===== src/rtl/ps2_rx_fifo.sv =====
// PS/2 device-to-host receiver: pin synchronisers, clock glitch filter, frame checker
// with inter-bit timeout, and a first-word fall-through receive FIFO.
module ps2_rx_fifo #(
  parameter int unsigned FILTER_LEN  = 8,
  parameter int unsigned FIFO_DEPTH  = 4,
  parameter int unsigned TIMEOUT_CYC = 20000
) (
  input  logic                        clk,
  input  logic                        reset,
  input  logic                        ps2c,
  input  logic                        ps2d,
  input  logic                        rx_en,
  input  logic                        rd_en,
  output logic [7:0]                  dout,
  output logic                        empty,
  output logic [$clog2(FIFO_DEPTH):0] count,
  output logic                        rx_idle,
  output logic                        frame_err_tick,
  output logic                        parity_err_tick,
  output logic                        timeout_tick,
  output logic                        overflow_tick
);

  localparam int unsigned AW = $clog2(FIFO_DEPTH);
  localparam int unsigned TW = $clog2(TIMEOUT_CYC + 1);
  localparam logic [TW-1:0] TIMEOUT_VAL = TW'(TIMEOUT_CYC);
  localparam logic [AW:0]   FULL_VAL    = (AW + 1)'(FIFO_DEPTH);

  typedef enum logic [1:0] {StIdle, StShift, StCheck} state_e;

  logic                  r_c_meta, r_c_sync, r_d_meta, r_d_sync;
  logic [FILTER_LEN-1:0] r_filt;
  logic                  r_fclk;
  state_e                r_state;
  logic [9:0]            r_shift;
  logic [3:0]            r_nbits;
  logic [TW-1:0]         r_timer;
  logic [7:0]            r_mem [FIFO_DEPTH];
  logic [AW-1:0]         r_wptr, r_rptr;
  logic [AW:0]           r_count;

  logic                  w_fclk_next, w_fall;
  state_e                w_state_next;
  logic [9:0]            w_shift_next;
  logic [3:0]            w_nbits_next;
  logic [TW-1:0]         w_timer_next;
  logic                  w_frame_err, w_parity_err, w_timeout, w_good;
  logic                  w_full, w_push, w_pop;

  // Filtered clock only moves when the whole window agrees; anything shorter is a glitch.
  always_comb begin
    w_fclk_next = r_fclk;
    if (&r_filt)       w_fclk_next = 1'b1;
    else if (~|r_filt) w_fclk_next = 1'b0;
  end

  assign w_fall = r_fclk & ~w_fclk_next;

  always_ff @(posedge clk) begin
    if (reset) begin
      r_c_meta <= 1'b1;
      r_c_sync <= 1'b1;
      r_d_meta <= 1'b1;
      r_d_sync <= 1'b1;
      r_filt   <= '1;
      r_fclk   <= 1'b1;
    end else begin
      r_c_meta <= ps2c;
      r_c_sync <= r_c_meta;
      r_d_meta <= ps2d;
      r_d_sync <= r_d_meta;
      r_filt   <= {r_filt[FILTER_LEN-2:0], r_c_sync};
      r_fclk   <= w_fclk_next;
    end
  end

  always_comb begin
    w_state_next = r_state;
    w_shift_next = r_shift;
    w_nbits_next = r_nbits;
    w_timer_next = r_timer;
    w_frame_err  = 1'b0;
    w_parity_err = 1'b0;
    w_timeout    = 1'b0;
    w_good       = 1'b0;
    unique case (r_state)
      StIdle: begin
        if (w_fall && rx_en) begin
          if (r_d_sync) begin
            w_frame_err = 1'b1;
          end else begin
            w_nbits_next = '0;
            w_timer_next = '0;
            w_state_next = StShift;
          end
        end
      end
      StShift: begin
        if (w_fall) begin
          w_shift_next = {r_d_sync, r_shift[9:1]};
          w_timer_next = '0;
          if (r_nbits == 4'd9) w_state_next = StCheck;
          else                 w_nbits_next = r_nbits + 4'd1;
        end else if (r_timer == TIMEOUT_VAL) begin
          w_timeout    = 1'b1;
          w_state_next = StIdle;
        end else begin
          w_timer_next = r_timer + 1'b1;
        end
      end
      StCheck: begin
        // r_shift = {stop, parity, data[7:0]}
        w_state_next = StIdle;
        if (!r_shift[9])          w_frame_err  = 1'b1;
        else if (!(^r_shift[8:0])) w_parity_err = 1'b1;
        else                      w_good       = 1'b1;
      end
      default: w_state_next = StIdle;
    endcase
  end

  always_ff @(posedge clk) begin
    if (reset) begin
      r_state <= StIdle;
      r_shift <= '0;
      r_nbits <= '0;
      r_timer <= '0;
    end else begin
      r_state <= w_state_next;
      r_shift <= w_shift_next;
      r_nbits <= w_nbits_next;
      r_timer <= w_timer_next;
    end
  end

  // A full FIFO still accepts a push when the consumer pops in the same cycle.
  assign w_full = (r_count == FULL_VAL);
  assign w_pop  = rd_en & ~empty & ~reset;
  assign w_push = w_good & (~w_full | rd_en) & ~reset;

  always_ff @(posedge clk) begin
    if (reset) begin
      r_wptr  <= '0;
      r_rptr  <= '0;
      r_count <= '0;
    end else begin
      if (w_push) r_wptr <= r_wptr + 1'b1;
      if (w_pop)  r_rptr <= r_rptr + 1'b1;
      if (w_push && !w_pop)      r_count <= r_count + 1'b1;
      else if (!w_push && w_pop) r_count <= r_count - 1'b1;
    end
  end

  always_ff @(posedge clk) begin
    if (w_push) r_mem[r_wptr] <= r_shift[7:0];
  end

  assign empty           = (r_count == '0);
  assign count           = r_count;
  assign dout            = empty ? 8'h00 : r_mem[r_rptr];
  assign rx_idle         = (r_state == StIdle);
  assign frame_err_tick  = w_frame_err & ~reset;
  assign parity_err_tick = w_parity_err & ~reset;
  assign timeout_tick    = w_timeout & ~reset;
  assign overflow_tick   = w_good & w_full & ~rd_en & ~reset;

endmodule


===== config.mk =====
export PLATFORM = ihp-sg13g2
export DESIGN_NAME = ps2_rx_fifo
export DESIGN_NICKNAME = d
export VERILOG_FILES = /design/src/rtl/ps2_rx_fifo.sv
export SDC_FILE = /design/constraint.sdc
export NUM_CORES = 1
export LEC_CHECK = 0
export BUFFER_PORTS_ARGS = -buffer_cell sg13g2_buf_4
export CAP_MARGIN = 20
export CELL_PAD_IN_SITES_DETAIL_PLACEMENT = 1
export CELL_PAD_IN_SITES_GLOBAL_PLACEMENT = 1
export CORE_ASPECT_RATIO = 1.1
export CORE_UTILIZATION = 27
export DETAILED_ROUTE_END_ITERATION = 12
export GPL_ROUTABILITY_DRIVEN = 0
export PLACE_DENSITY_LB_ADDON = 0.15
export SYNTH_ARGS = -nofsm -noshare
export SYNTH_HDL_FRONTEND = slang
export SYNTH_SLANG_ARGS = --single-unit

===== constraint.sdc =====
create_clock -name clk -period 3.56 [get_ports clk]
set_clock_uncertainty 0.2 [all_clocks]
set_input_delay 0.356 -clock clk [delete_from_list [all_inputs] [get_ports clk]]
set_output_delay 0.356 -clock clk [all_outputs]
set_load 0.02 [all_outputs]

## Word level (Yosys, flattened, before mapping)

Memories as Yosys holds them, arrays and structs flattened. A register that Yosys moved wholly into a read port is not among the register bits.
Index checks and enable logic that the tools add are counted.
W data, S select, Z words.

- Output and inout bits: 17
- Memories: 1
- Bits of input ports: 6
- Flip-flop bits (word level): 51
- Memory bits (writable): 32

Memory list:

| memory | depth | width | rd ports | clocked after memory_dff | write ports | line | source |
|---|---|---|---|---|---|---|---|
| r_mem | 4 | 8 | 1 | 1 | 1 | 38 | `logic [7:0] r_mem [FIFO_DEPTH];` |

- Reductions and logical operators: 16
- Add/subtract/negate cells: 6
- Mux-type cells: 38
- Equality and inequality tests: 12
- Bitwise logic cells: 17

Operators by type and width:

| cell | number |
|---|---|
| $mux W15 | 4 |
| $pmux W15 S2 | 1 |
| $mux W1 | 16 |
| $mux W4 | 4 |
| $add A15 B1 Y15 const B | 1 |
| $eq A15 B15 Y1 const B | 1 |
| $mux W2 | 7 |
| $and A1 B1 Y1 | 11 |
| $ne A3 B3 Y1 const B | 3 |
| $reduce_xor A9 Y1 | 1 |
| $mux W8 | 1 |
| $pmux W4 S2 | 1 |
| $reduce_and A4 Y1 | 2 |
| $reduce_and A8 Y1 | 1 |
| $reduce_or A8 Y1 | 1 |
| $mux W3 | 2 |
| $ne A2 B2 Y1 const B | 3 |
| $not A1 Y1 | 5 |
| $reduce_and A5 Y1 | 1 |
| $add A2 B1 Y2 const B | 2 |
| $add A4 B1 Y4 const B | 1 |
| $eq A4 B4 Y1 const B | 1 |
| $pmux W2 S2 | 1 |
| $reduce_bool A2 Y1 | 2 |
| other kinds (13) | 16 |

## Longest topological paths before layout

Gate-level depths: netlist of run 1.

- Word-level depth: 10
- Depth in mapped cells: 10
- Gate-level depth less buffers: 7

## Worst setup path after synthesis of run 1

Ideal clock, no wire load.

- Kind: input -> register
- From: in reset
- To: mem r_mem[1][2]
- Setup slack: 1.816 ns
- Arrival time: 1.422 ns
- Data required time: 3.238 ns
- Buffers on the path: 2
- Setup time: 0.122 ns
- Cell stages on the path: 9
- Cell sequence: buf_4 -> nor2_2 -> and3_1 -> nand3b_1 -> mux2_1 -> buf_4 -> or2_1 -> nor2_2 -> mux2_1

- Cells in the longest elaborated chain, start to end: 4

Ends and longest elaborated chain:

| element | line | source |
|---|---|---|
| start, declared | 9 | `input logic reset,` |
| $not A1 Y1 | 139 | `assign w_push = w_good & (~w_full \| rd_en) & ~reset;` |
| $and A1 B1 Y1 | 139 |  |
| $mux W1 | 155 | `if (w_push) r_mem[r_wptr] <= r_shift[7:0];` |
| $mux W1 (implied by the code) | 155 |  |
| end, declared | 38 |  |

No other way between the ends.

## Worst setup path after layout of run 1

Same ends and word-level chain as after synthesis.

==> metrics.txt, run 1 <==
final setup violating endpoints 0; vertical die dimension 209 microns; logic depth of the worst register-to-register path 7; failing checks fanout limit; Longest Clk Path Bufs 2; TritonCTS clock tree built; end of the critical path r_mem[1][2]$_DFFE_PP_; DRC Markers 0; Power Dens Cells 253 nW/um^2; post-CTS repair timing setup buffer count 0; Post-Route WL 12100 microns; antenna violations before repair 0; basic-gate share of the synthesized area counting and, or, nand and nor cells 19.1%; fraction of synthesized area in multiplexers 13.1%; proportion of layout cells with a drive suffix above 1 9.60%; Yosys warning total 1; status finished, violations left; family of cells with the greatest summed delay on the critical path simple AND/OR/NAND/NOR gates; fraction of the mapped netlist area in compound gates 3.71%; distinct cell type count of the synthesized netlist 33; post-CTS clock slew at the launch and capture registers of the worst setup and hold paths 30 ps; count of cell instances traversed by the critical path 9; count of input and output buffers 22; commonest cells after routing, fill and taps aside dfrbpq_1, tiehi, nor2_1, mux2_1, nand2_1; worst r2r src r_shift[1]$_SDFFE_PP0P_; setup repair after global routing missed its margin false; largest stage delay on the critical path 360 ps; fill count 1860; XOR/XNOR Fraction of Synth Area 5.47%; number of nets with antenna violations after routing 0; final critical delay including setup and external delays 2110 ps; start point of the critical path reset; Worst EP arrival 2090 ps; post-route setup slack 1450 ps; final setup TNS 0 ps; starting density of the core 27.7%; clock tree root buffer cell buf_8; worst vdd rail ir drop 3.44 mV; HP Class in -> reg; Setup crit start kind input pin; number of gates given a new drive strength after cts 0; FF+latch count, synth 85; maximum clock frequency 474 MHz; critical path type in -> reg; Cell Rows 45; sinks on the clock net 85; maximum number of pins on one net before global-route repair 17; post-route cell area 9140 sq um; antenna cells 0; Worst Path Max Fanout 8; global-route usage over all layers 4.35%; cell area after placement 8310 sq um; slew at the pin with the worst max-slew slack 469 ps; number of CTS-inserted buffers 17; synthesized instance count 368; dominant combinational cell family by area after synthesis simple AND/OR/NAND/NOR gates; average via count per standard cell 5.35; Die Wd 193 microns; DP Worst Slack 1480 ps; total die area 40400 sq um; standard cell with the maximum stage delay on the critical path dlygate4sd3_1; HPWL after DPL 8810 microns; number of design-rule violations left by the first detailed-router iteration 65; DR vias 2677; internal reg-to-reg setup slack 1590 ps; number of placed I/O pins 23; number of detailed-route iterations in the first pass 4; Worst EP required 3540 ps; aggregate global routing overflow 0; placeable core region 26900 sq um; via count of the first global-routing pass 3027; pins over their slew limit 0; Crit path buffers/inverters 2; cells along the critical path dlygate4sd3_1 > buf_4 > nor2_2 > and3_1 > nand3b_1 > mux2_1 > or2_1 > nor2_2 > mux2_1; Wirelength per Cell 24.3 microns; Worst-Skew Late Latency 300 ps; Netlist Area Pre-Place 7440 sq um; endpoint type of the worst setup path register; max-slew headroom at the worst pin 81.3%; Seq/Total Area, Yosys 56.0%; Reg-to-Reg End r_mem[1][2]$_DFFE_PP_; # Max-Cap Violations 0; H-tree levels 4; final cycle utilization of the critical path 59.3%; Leak Pwr 1110 nW; Taps Inserted 0; synthesis-to-layout area growth 22.9%; first-pass GRT wire length 19800 microns; number of nets in the layout 497; syn avg cell area 20.2 sq um; count of endpoints failing hold in the final timing report 0; number of max-fanout violations in the final report 1
## synthesized netlist by cell type
cell type | instances | share of area [%]
buf_8 | 1 | 0.32
and2_1 | 5 | 0.61
and3_2 | 1 | 0.17
nor4_1 | 2 | 0.29
buf_4 | 2 | 0.39
or2_1 | 15 | 1.8
buf_2 | 1 | 0.12
nand3b_1 | 6 | 1.0
a21o_1 | 1 | 0.17
and3_1 | 3 | 0.51
o21ai_1 | 10 | 1.2
nor3_1 | 8 | 0.98
xor2_1 | 15 | 2.9
inv_1 | 7 | 0.51
buf_1 | 12 | 1.2
dfrbpq_1 | 85 | 56
nand3_1 | 9 | 1.1
a21oi_2 | 1 | 0.20
a22oi_1 | 2 | 0.29
nor3_2 | 2 | 0.44
nor4_2 | 3 | 0.88
nor2b_1 | 15 | 1.8
mux2_1 | 37 | 9.0
and4_1 | 1 | 0.20
xnor2_1 | 13 | 2.5
nand2_1 | 32 | 3.1
a21oi_1 | 15 | 1.8
mux4_1 | 8 | 4.1
tiehi | 1 | 0.098
nand2b_1 | 6 | 0.73
nor2_2 | 2 | 0.29
nand4_1 | 10 | 1.5
nor2_1 | 37 | 3.6
## metal layers
layer | vias up | track usage (%) | routed length [microns]
Metal1 | 1513 | - | -
Metal5 | - | 0 | 0
Metal2 | 1160 | 11.0 | 7060
Metal3 | 4 | 6.74 | 5050
Metal4 | 0 | 0 | 21
## cell type report
| cell class | instances | area [sq um] | share of cell area (%) |
|---|---|---|---|
| Tie cell | 85 | 617 | 6.75 |
| Sequential cell | 85 | 4160 | 45.6 |
| Timing Repair Buffer | 36 | 430 | 4.71 |
| Clock buffer | 17 | 749 | 8.20 |
| Clock inverter | 11 | 59.9 | 0.655 |
| Inverter | 7 | 38.1 | 0.417 |
| Multi-Input combinational cell | 259 | 3080 | 33.7 |
## cell families (layout without fill, tap and decap cells)
logic type      count (synthesis)  in the layout
compound gates                 29             29
xor+xnor                       28             28
buf+inv                        23             71
flops                          85             85
mux                            45             45
other cells                     1             85
simple gates                  157            157
## power breakdown
group / internal [mW] / total [mW] / switching (mW)
Sequential: 1.28 / 1.29 / 0.00214
Combinational: 0.0102 / 0.0289 / 0.0187
Clock: 0.681 / 0.995 / 0.312
## repair_timing
| item | in CTS | in global routing |
|---|---|---|
| hold buffers | 1 | 0 |
| hold endpoints to repair | 1 | 0 |
| setup endpoints to repair | 0 | 0 |
## sequential cells by signal (all words and copies together), names as in the netlist, named ones only
signal    cells
r_mem        32
r_timer      15
r_shift      10
r_filt        8
r_nbits       4
count         3
r_rptr        2
r_state       2
r_wptr        2
r_c_meta      1
r_c_sync      1
r_d_meta      1
r_d_sync      1
r_fclk        1
## how the worst min path moves through the flow
stage | end | slack (ps) | start | cells after the start
2_1_floorplan | r_c_sync$_SDFF_PP1_ | 70 | r_c_meta$_SDFF_PP1_ | 1
3_3_place_gp | r_d_sync$_SDFF_PP1_ | 70 | r_d_meta$_SDFF_PP1_ | 1
3_5_place_dp | r_filt[0]$_SDFF_PP1_ | 70 | r_c_sync$_SDFF_PP1_ | 1
4_1_cts | r_d_meta$_SDFF_PP1_ | 20 | ps2d | 2
5_1_grt | r_c_meta$_SDFF_PP1_ | 20 | ps2c | 2
6_report | r_d_meta$_SDFF_PP1_ | 40 | ps2d | 2
## per-stage QoR
step / instances / hold WS, ps / power (mW) / util [%]
after CTS: 500 / 15.8 / 2.34 / 34.0
after floorplan: 452 / 66.5 / 1.32 / -
after global placement: 471 / 70.4 / 1.32 / 30.9
after detailed placement: 471 / 74.7 / 1.32 / 30.9
after global routing: 500 / 23.1 / 2.38 / 34.0
final: 500 / 40.1 / 2.31 / 34.0
No activity file was read; power rests on OpenSTA's default activity.
==> inputs of run 2 (changes only) <==
Clock period 3.56 ns to 2.1 ns, I/O delays scaled along.
==> metrics.txt, run 2 (synthesis gave the netlist of run 1 again) <==
area used by multi-input combinational logic 3080 sq um; global-route usage over all layers 4.42%; number of gates given a new drive strength after cts 0; first-pass GRT wire length 20100 microns; H-tree levels 4; logic depth of the worst register-to-register path 7; number of max-fanout violations in the final report 1; endpoint type of the worst setup path primary output; pins over their slew limit 0; maximum clock frequency 532 MHz; number of nets in the layout 503; placeable core region 26900 sq um; post-route setup slack 221 ps; largest reg by FF count r_mem; fill count 1864; Setup crit start kind register; number of design-rule violations left by the first detailed-router iteration 106; Worst Path Max Fanout 7; clock tree root buffer cell buf_8; average via count per standard cell 5.37; biggest registers after layout r_mem (32), r_timer (15), r_shift (10); Wirelength per Cell 24.3 microns; number of instances on the worst hold path 3; Post-Route WL 12300 microns; final setup TNS 0 ps; commonest cells after routing, fill and taps aside dfrbpq_1, tiehi, nor2_1, mux2_1, nand2_1; sequential standard cell area 4160 sq um; global-route Metal4 utilization 0%; number of nets with antenna violations after routing 0; vertical die dimension 209 microns; Cell Rows 45; worst vdd rail ir drop 2.80 mV; aggregate global routing overflow 0; status finished, violations left; # Max-Cap Violations 0; DRC Markers 0; antenna cells 0; slew at the pin with the worst max-slew slack 432 ps; max FFs per register 32; sinks on the clock net 85; failing checks fanout limit; DR vias 2715; final critical delay including setup and external delays 1880 ps; Power Dens Cells 425 nW/um^2; most used routing layer in global routing Metal2; synthesis-to-layout area growth 23.7%; number of CTS-inserted buffers 17; TritonCTS clock tree built; count of endpoints failing hold in the final timing report 0; critical path type reg -> out; proportion of layout cells with a drive suffix above 1 9.88%; Worst EP required 1690 ps; GRT Metal2 Usage 11.3%; post-CTS repair timing setup buffer count 0; maximum number of pins on one net before global-route repair 17; via count of the first global-routing pass 3002; post-CTS clock slew at the launch and capture registers of the worst setup and hold paths 30 ps; starting density of the core 27.7%; Worst-Skew Late Latency 300 ps; total die area 40400 sq um; max-slew headroom at the worst pin 82.8%; Worst EP arrival 1470 ps; Die Wd 193 microns; setup repair after global routing missed its margin false; antenna violations before repair 0; final cycle utilization of the critical path 89.5%; Taps Inserted 0; HP Class in -> reg; Metal3 layer usage reported by global route 6.77%; number of placed I/O pins 23; count of input and output buffers 22; DP Worst Slack 238 ps; Hold Buf Count CTS 3; number of detailed-route iterations in the first pass 4; Longest Clk Path Bufs 2; Leak Pwr 1110 nW; HPWL after DPL 9040 microns; final setup violating endpoints 0
-- run 2: changes by cell type in the layout (fill, tap and decap cells not counted) --
cell	delta
buf_2	+2
buf_1	+2
dlygate4sd3_1	+2
-- run 2: layout make-up --
class	instances	share of cell area, %
clock buffer	17	8.14
clock inverter	11	0.651
inverter	7	0.414
multi-input combinational	259	33.4
sequential	85	45.3
tie	85	6.70
timing repair buffer	42	5.38
-- run 2: worst paths after layout --
check | start | end | slack, ps
max | r_shift[7]$_SDFFE_PP0P_ | overflow_tick | 220
min reg2reg | r_d_meta$_SDFF_PP1_ | r_d_sync$_SDFF_PP1_ | 80
min | reset | r_d_meta$_SDFF_PP1_ | 70
max reg2reg | r_shift[7]$_SDFFE_PP0P_ | r_mem[1][7]$_DFFE_PP_ | 260
-- run 2: metal layers --
layer | wire length (microns) | part of all wire, %
Metal5 | 0 | 0
Metal4 | 58 | 0.47
Metal3 | 5120 | 42
Metal2 | 7120 | 58
-- run 2: critical path: stages, from the launching register on --
cell and delay (ps):
dfrbpq_1 270, xnor2_1 140, xnor2_1 120, xnor2_1 150, xnor2_1 200, nand2_1 90
nor2_1 80, buf_4 130
-- run 2: per-stage QoR --
| stage | instances | hold WS, ps | instance area [sq um] | power, mW | utilization (%) |
|---|---|---|---|---|---|
| after floorplan | 452 | 66.5 | 8050 | 2.23 | - |
| after global placement | 475 | 70.0 | 8340 | 2.25 | 31.1 |
| after detailed placement | 475 | 75.4 | 8340 | 2.24 | 31.1 |
| after CTS | 506 | 62.8 | 9200 | 3.96 | 34.3 |
| after global routing | 506 | 70.0 | 9200 | 4.03 | 34.3 |
| final | 506 | 74.0 | 9200 | 3.91 | 34.3 |
-- run 2: power breakdown --
part | switching [mW] | internal [mW] | total (mW)
Combinational | 0.0326 | 0.0192 | 0.0519
Sequential | 0.00368 | 2.17 | 2.18
Clock | 0.523 | 1.16 | 1.68
Total | 0.559 | 3.35 | 3.91
==> inputs of run 3 (changes only) <==
Settings changed: CELL_PAD_IN_SITES_DETAIL_PLACEMENT 1 to default, CELL_PAD_IN_SITES_GLOBAL_PLACEMENT 1 to default.
==> metrics.txt, run 3 (synthesis gave the netlist of run 1 again) <==
H-tree levels 4; Hold WS 82.4 ps; cells along the critical path xnor2_1 > xnor2_1 > xnor2_1 > xnor2_1 > nand2_1 > nor2_1 > buf_4; Hold Buf Count CTS 4; Post-Route WL 11300 microns; Longest Clk Path Bufs 2; largest reg by FF count r_mem; post-CTS repair timing setup buffer count 0; TritonCTS clock tree built; pins over their slew limit 0; number of nets in the layout 503; slew at the pin with the worst max-slew slack 449 ps; maximum number of pins on one net before global-route repair 17; HP Class reg -> reg; number of nets with antenna violations after routing 0; Die Wd 193 microns; final cycle utilization of the critical path 88.5%; post-CTS clock slew at the launch and capture registers of the worst setup and hold paths 30 ps; total die area 40400 sq um; Wirelength per Cell 22.2 microns; number of detailed-route iterations in the first pass 4; Leak Pwr 1150 nW; Worst Path Max Fanout 7; number of placed I/O pins 23; endpoint type of the worst setup path primary output; DR vias 2640; DRC Markers 0; average via count per standard cell 5.22; final critical delay including setup and external delays 1860 ps; max-slew headroom at the worst pin 82.1%; Worst-Skew Late Latency 300 ps; maximum clock frequency 538 MHz; Power Dens Cells 425 nW/um^2; count of input and output buffers 22; most used cell along the critical path xnor2_1; standard cell with the maximum stage delay on the critical path dfrbpq_1; count of endpoints failing hold in the final timing report 0; number of design-rule violations left by the first detailed-router iteration 67; number of CTS-inserted buffers 17; fill count 1722; Cell Rows 45; antenna cells 0; synthesis-to-layout area growth 23.9%; commonest cells after routing, fill and taps aside dfrbpq_1, tiehi, nor2_1, mux2_1, nand2_1; family of cells with the greatest summed delay on the critical path XOR/XNOR gates; critical path type reg -> out; setup repair after global routing missed its margin false; failing checks fanout limit; HPWL after DPL 8060 microns; placeable core region 26900 sq um; global-route usage over all layers 3.97%; clock tree root buffer cell buf_8; Taps Inserted 0; status finished, violations left; number of max-fanout violations in the final report 1; Worst EP arrival 1450 ps; biggest registers after layout r_mem (32), r_timer (15), r_shift (10); Worst EP required 1690 ps; Setup crit start kind register; sinks on the clock net 85; antenna violations before repair 0; proportion of layout cells with a drive suffix above 1 9.88%; worst vdd rail ir drop 5.25 mV; Crit path buffers/inverters 1; final setup violating endpoints 0; first-pass GRT wire length 17900 microns; via count of the first global-routing pass 2797; number of gates given a new drive strength after cts 0; starting density of the core 27.7%; largest stage delay on the critical path 250 ps; # Max-Cap Violations 0; final setup TNS 0 ps; aggregate global routing overflow 0; max FFs per register 32; vertical die dimension 209 microns
## run 3: cell types whose count changed in the layout (fill, tap and decap cells not counted)
cell | before | now
dlygate4sd3_1 | 3 | 4
buf_1 | 15 | 14
## run 3: path summary, 6_finish.rpt
check,startpoint,slack [ps],cells past startpoint,end
worst max-delay path,r_shift[1]$_SDFFE_PP0P_,240,7,overflow_tick
worst min-delay path,r_c_sync$_SDFF_PP1_,80,1,r_filt[0]$_SDFF_PP1_
worst max register to register,r_shift[1]$_SDFFE_PP0P_,280,7,r_mem[1][7]$_DFFE_PP_
worst min register to register,r_c_sync$_SDFF_PP1_,80,1,r_filt[0]$_SDFF_PP1_
## run 3: final cells by class
cell class              count  area (sq um)  share of cell area [%]
clock buffers              17           749                    8.14
multi-input cells         259          3080                    33.4
repair buffers             42           504                    5.48
tie cells                  85           617                    6.70
clock inverters            11          59.9                   0.650
inverters                   7          38.1                   0.414
flip-flops and latches     85          4160                    45.2
## run 3: worst reg2reg max path: stages (launching register included)
cell	delay, ps
dfrbpq_1	250
xnor2_1	150
xnor2_1	130
xnor2_1	140
mux2_1	190
or2_1	130
nor2_2	270
mux2_1	230
## run 3: report_power, final
group,internal (mW),switching [mW],total [mW]
sequential,2.17,0.00359,2.18
combinational,0.0200,0.0315,0.0515
clock,1.16,0.530,1.69
## run 3: metrics by stage
step	instances	total power, mW	setup slack, ps	instance area (sq um)	util, %
final	506	3.92	241	9210	34.3
after floorplan	452	2.23	432	8050	-
after detailed placement	474	2.24	251	8340	31.0
after global placement	474	2.24	260	8340	31.0
after CTS	506	3.96	188	9210	34.3
after global routing	506	4.04	132	9210	34.3
## run 3: routing by layer
layer / GRT usage (%) / vias to the layer above / wire, microns
Metal5: 0 / - / 0
Metal4: 0 / 0 / 29
Metal3: 6.30 / 8 / 4790
Metal2: 9.86 / 1107 / 6440
Metal1: - / 1525 / -
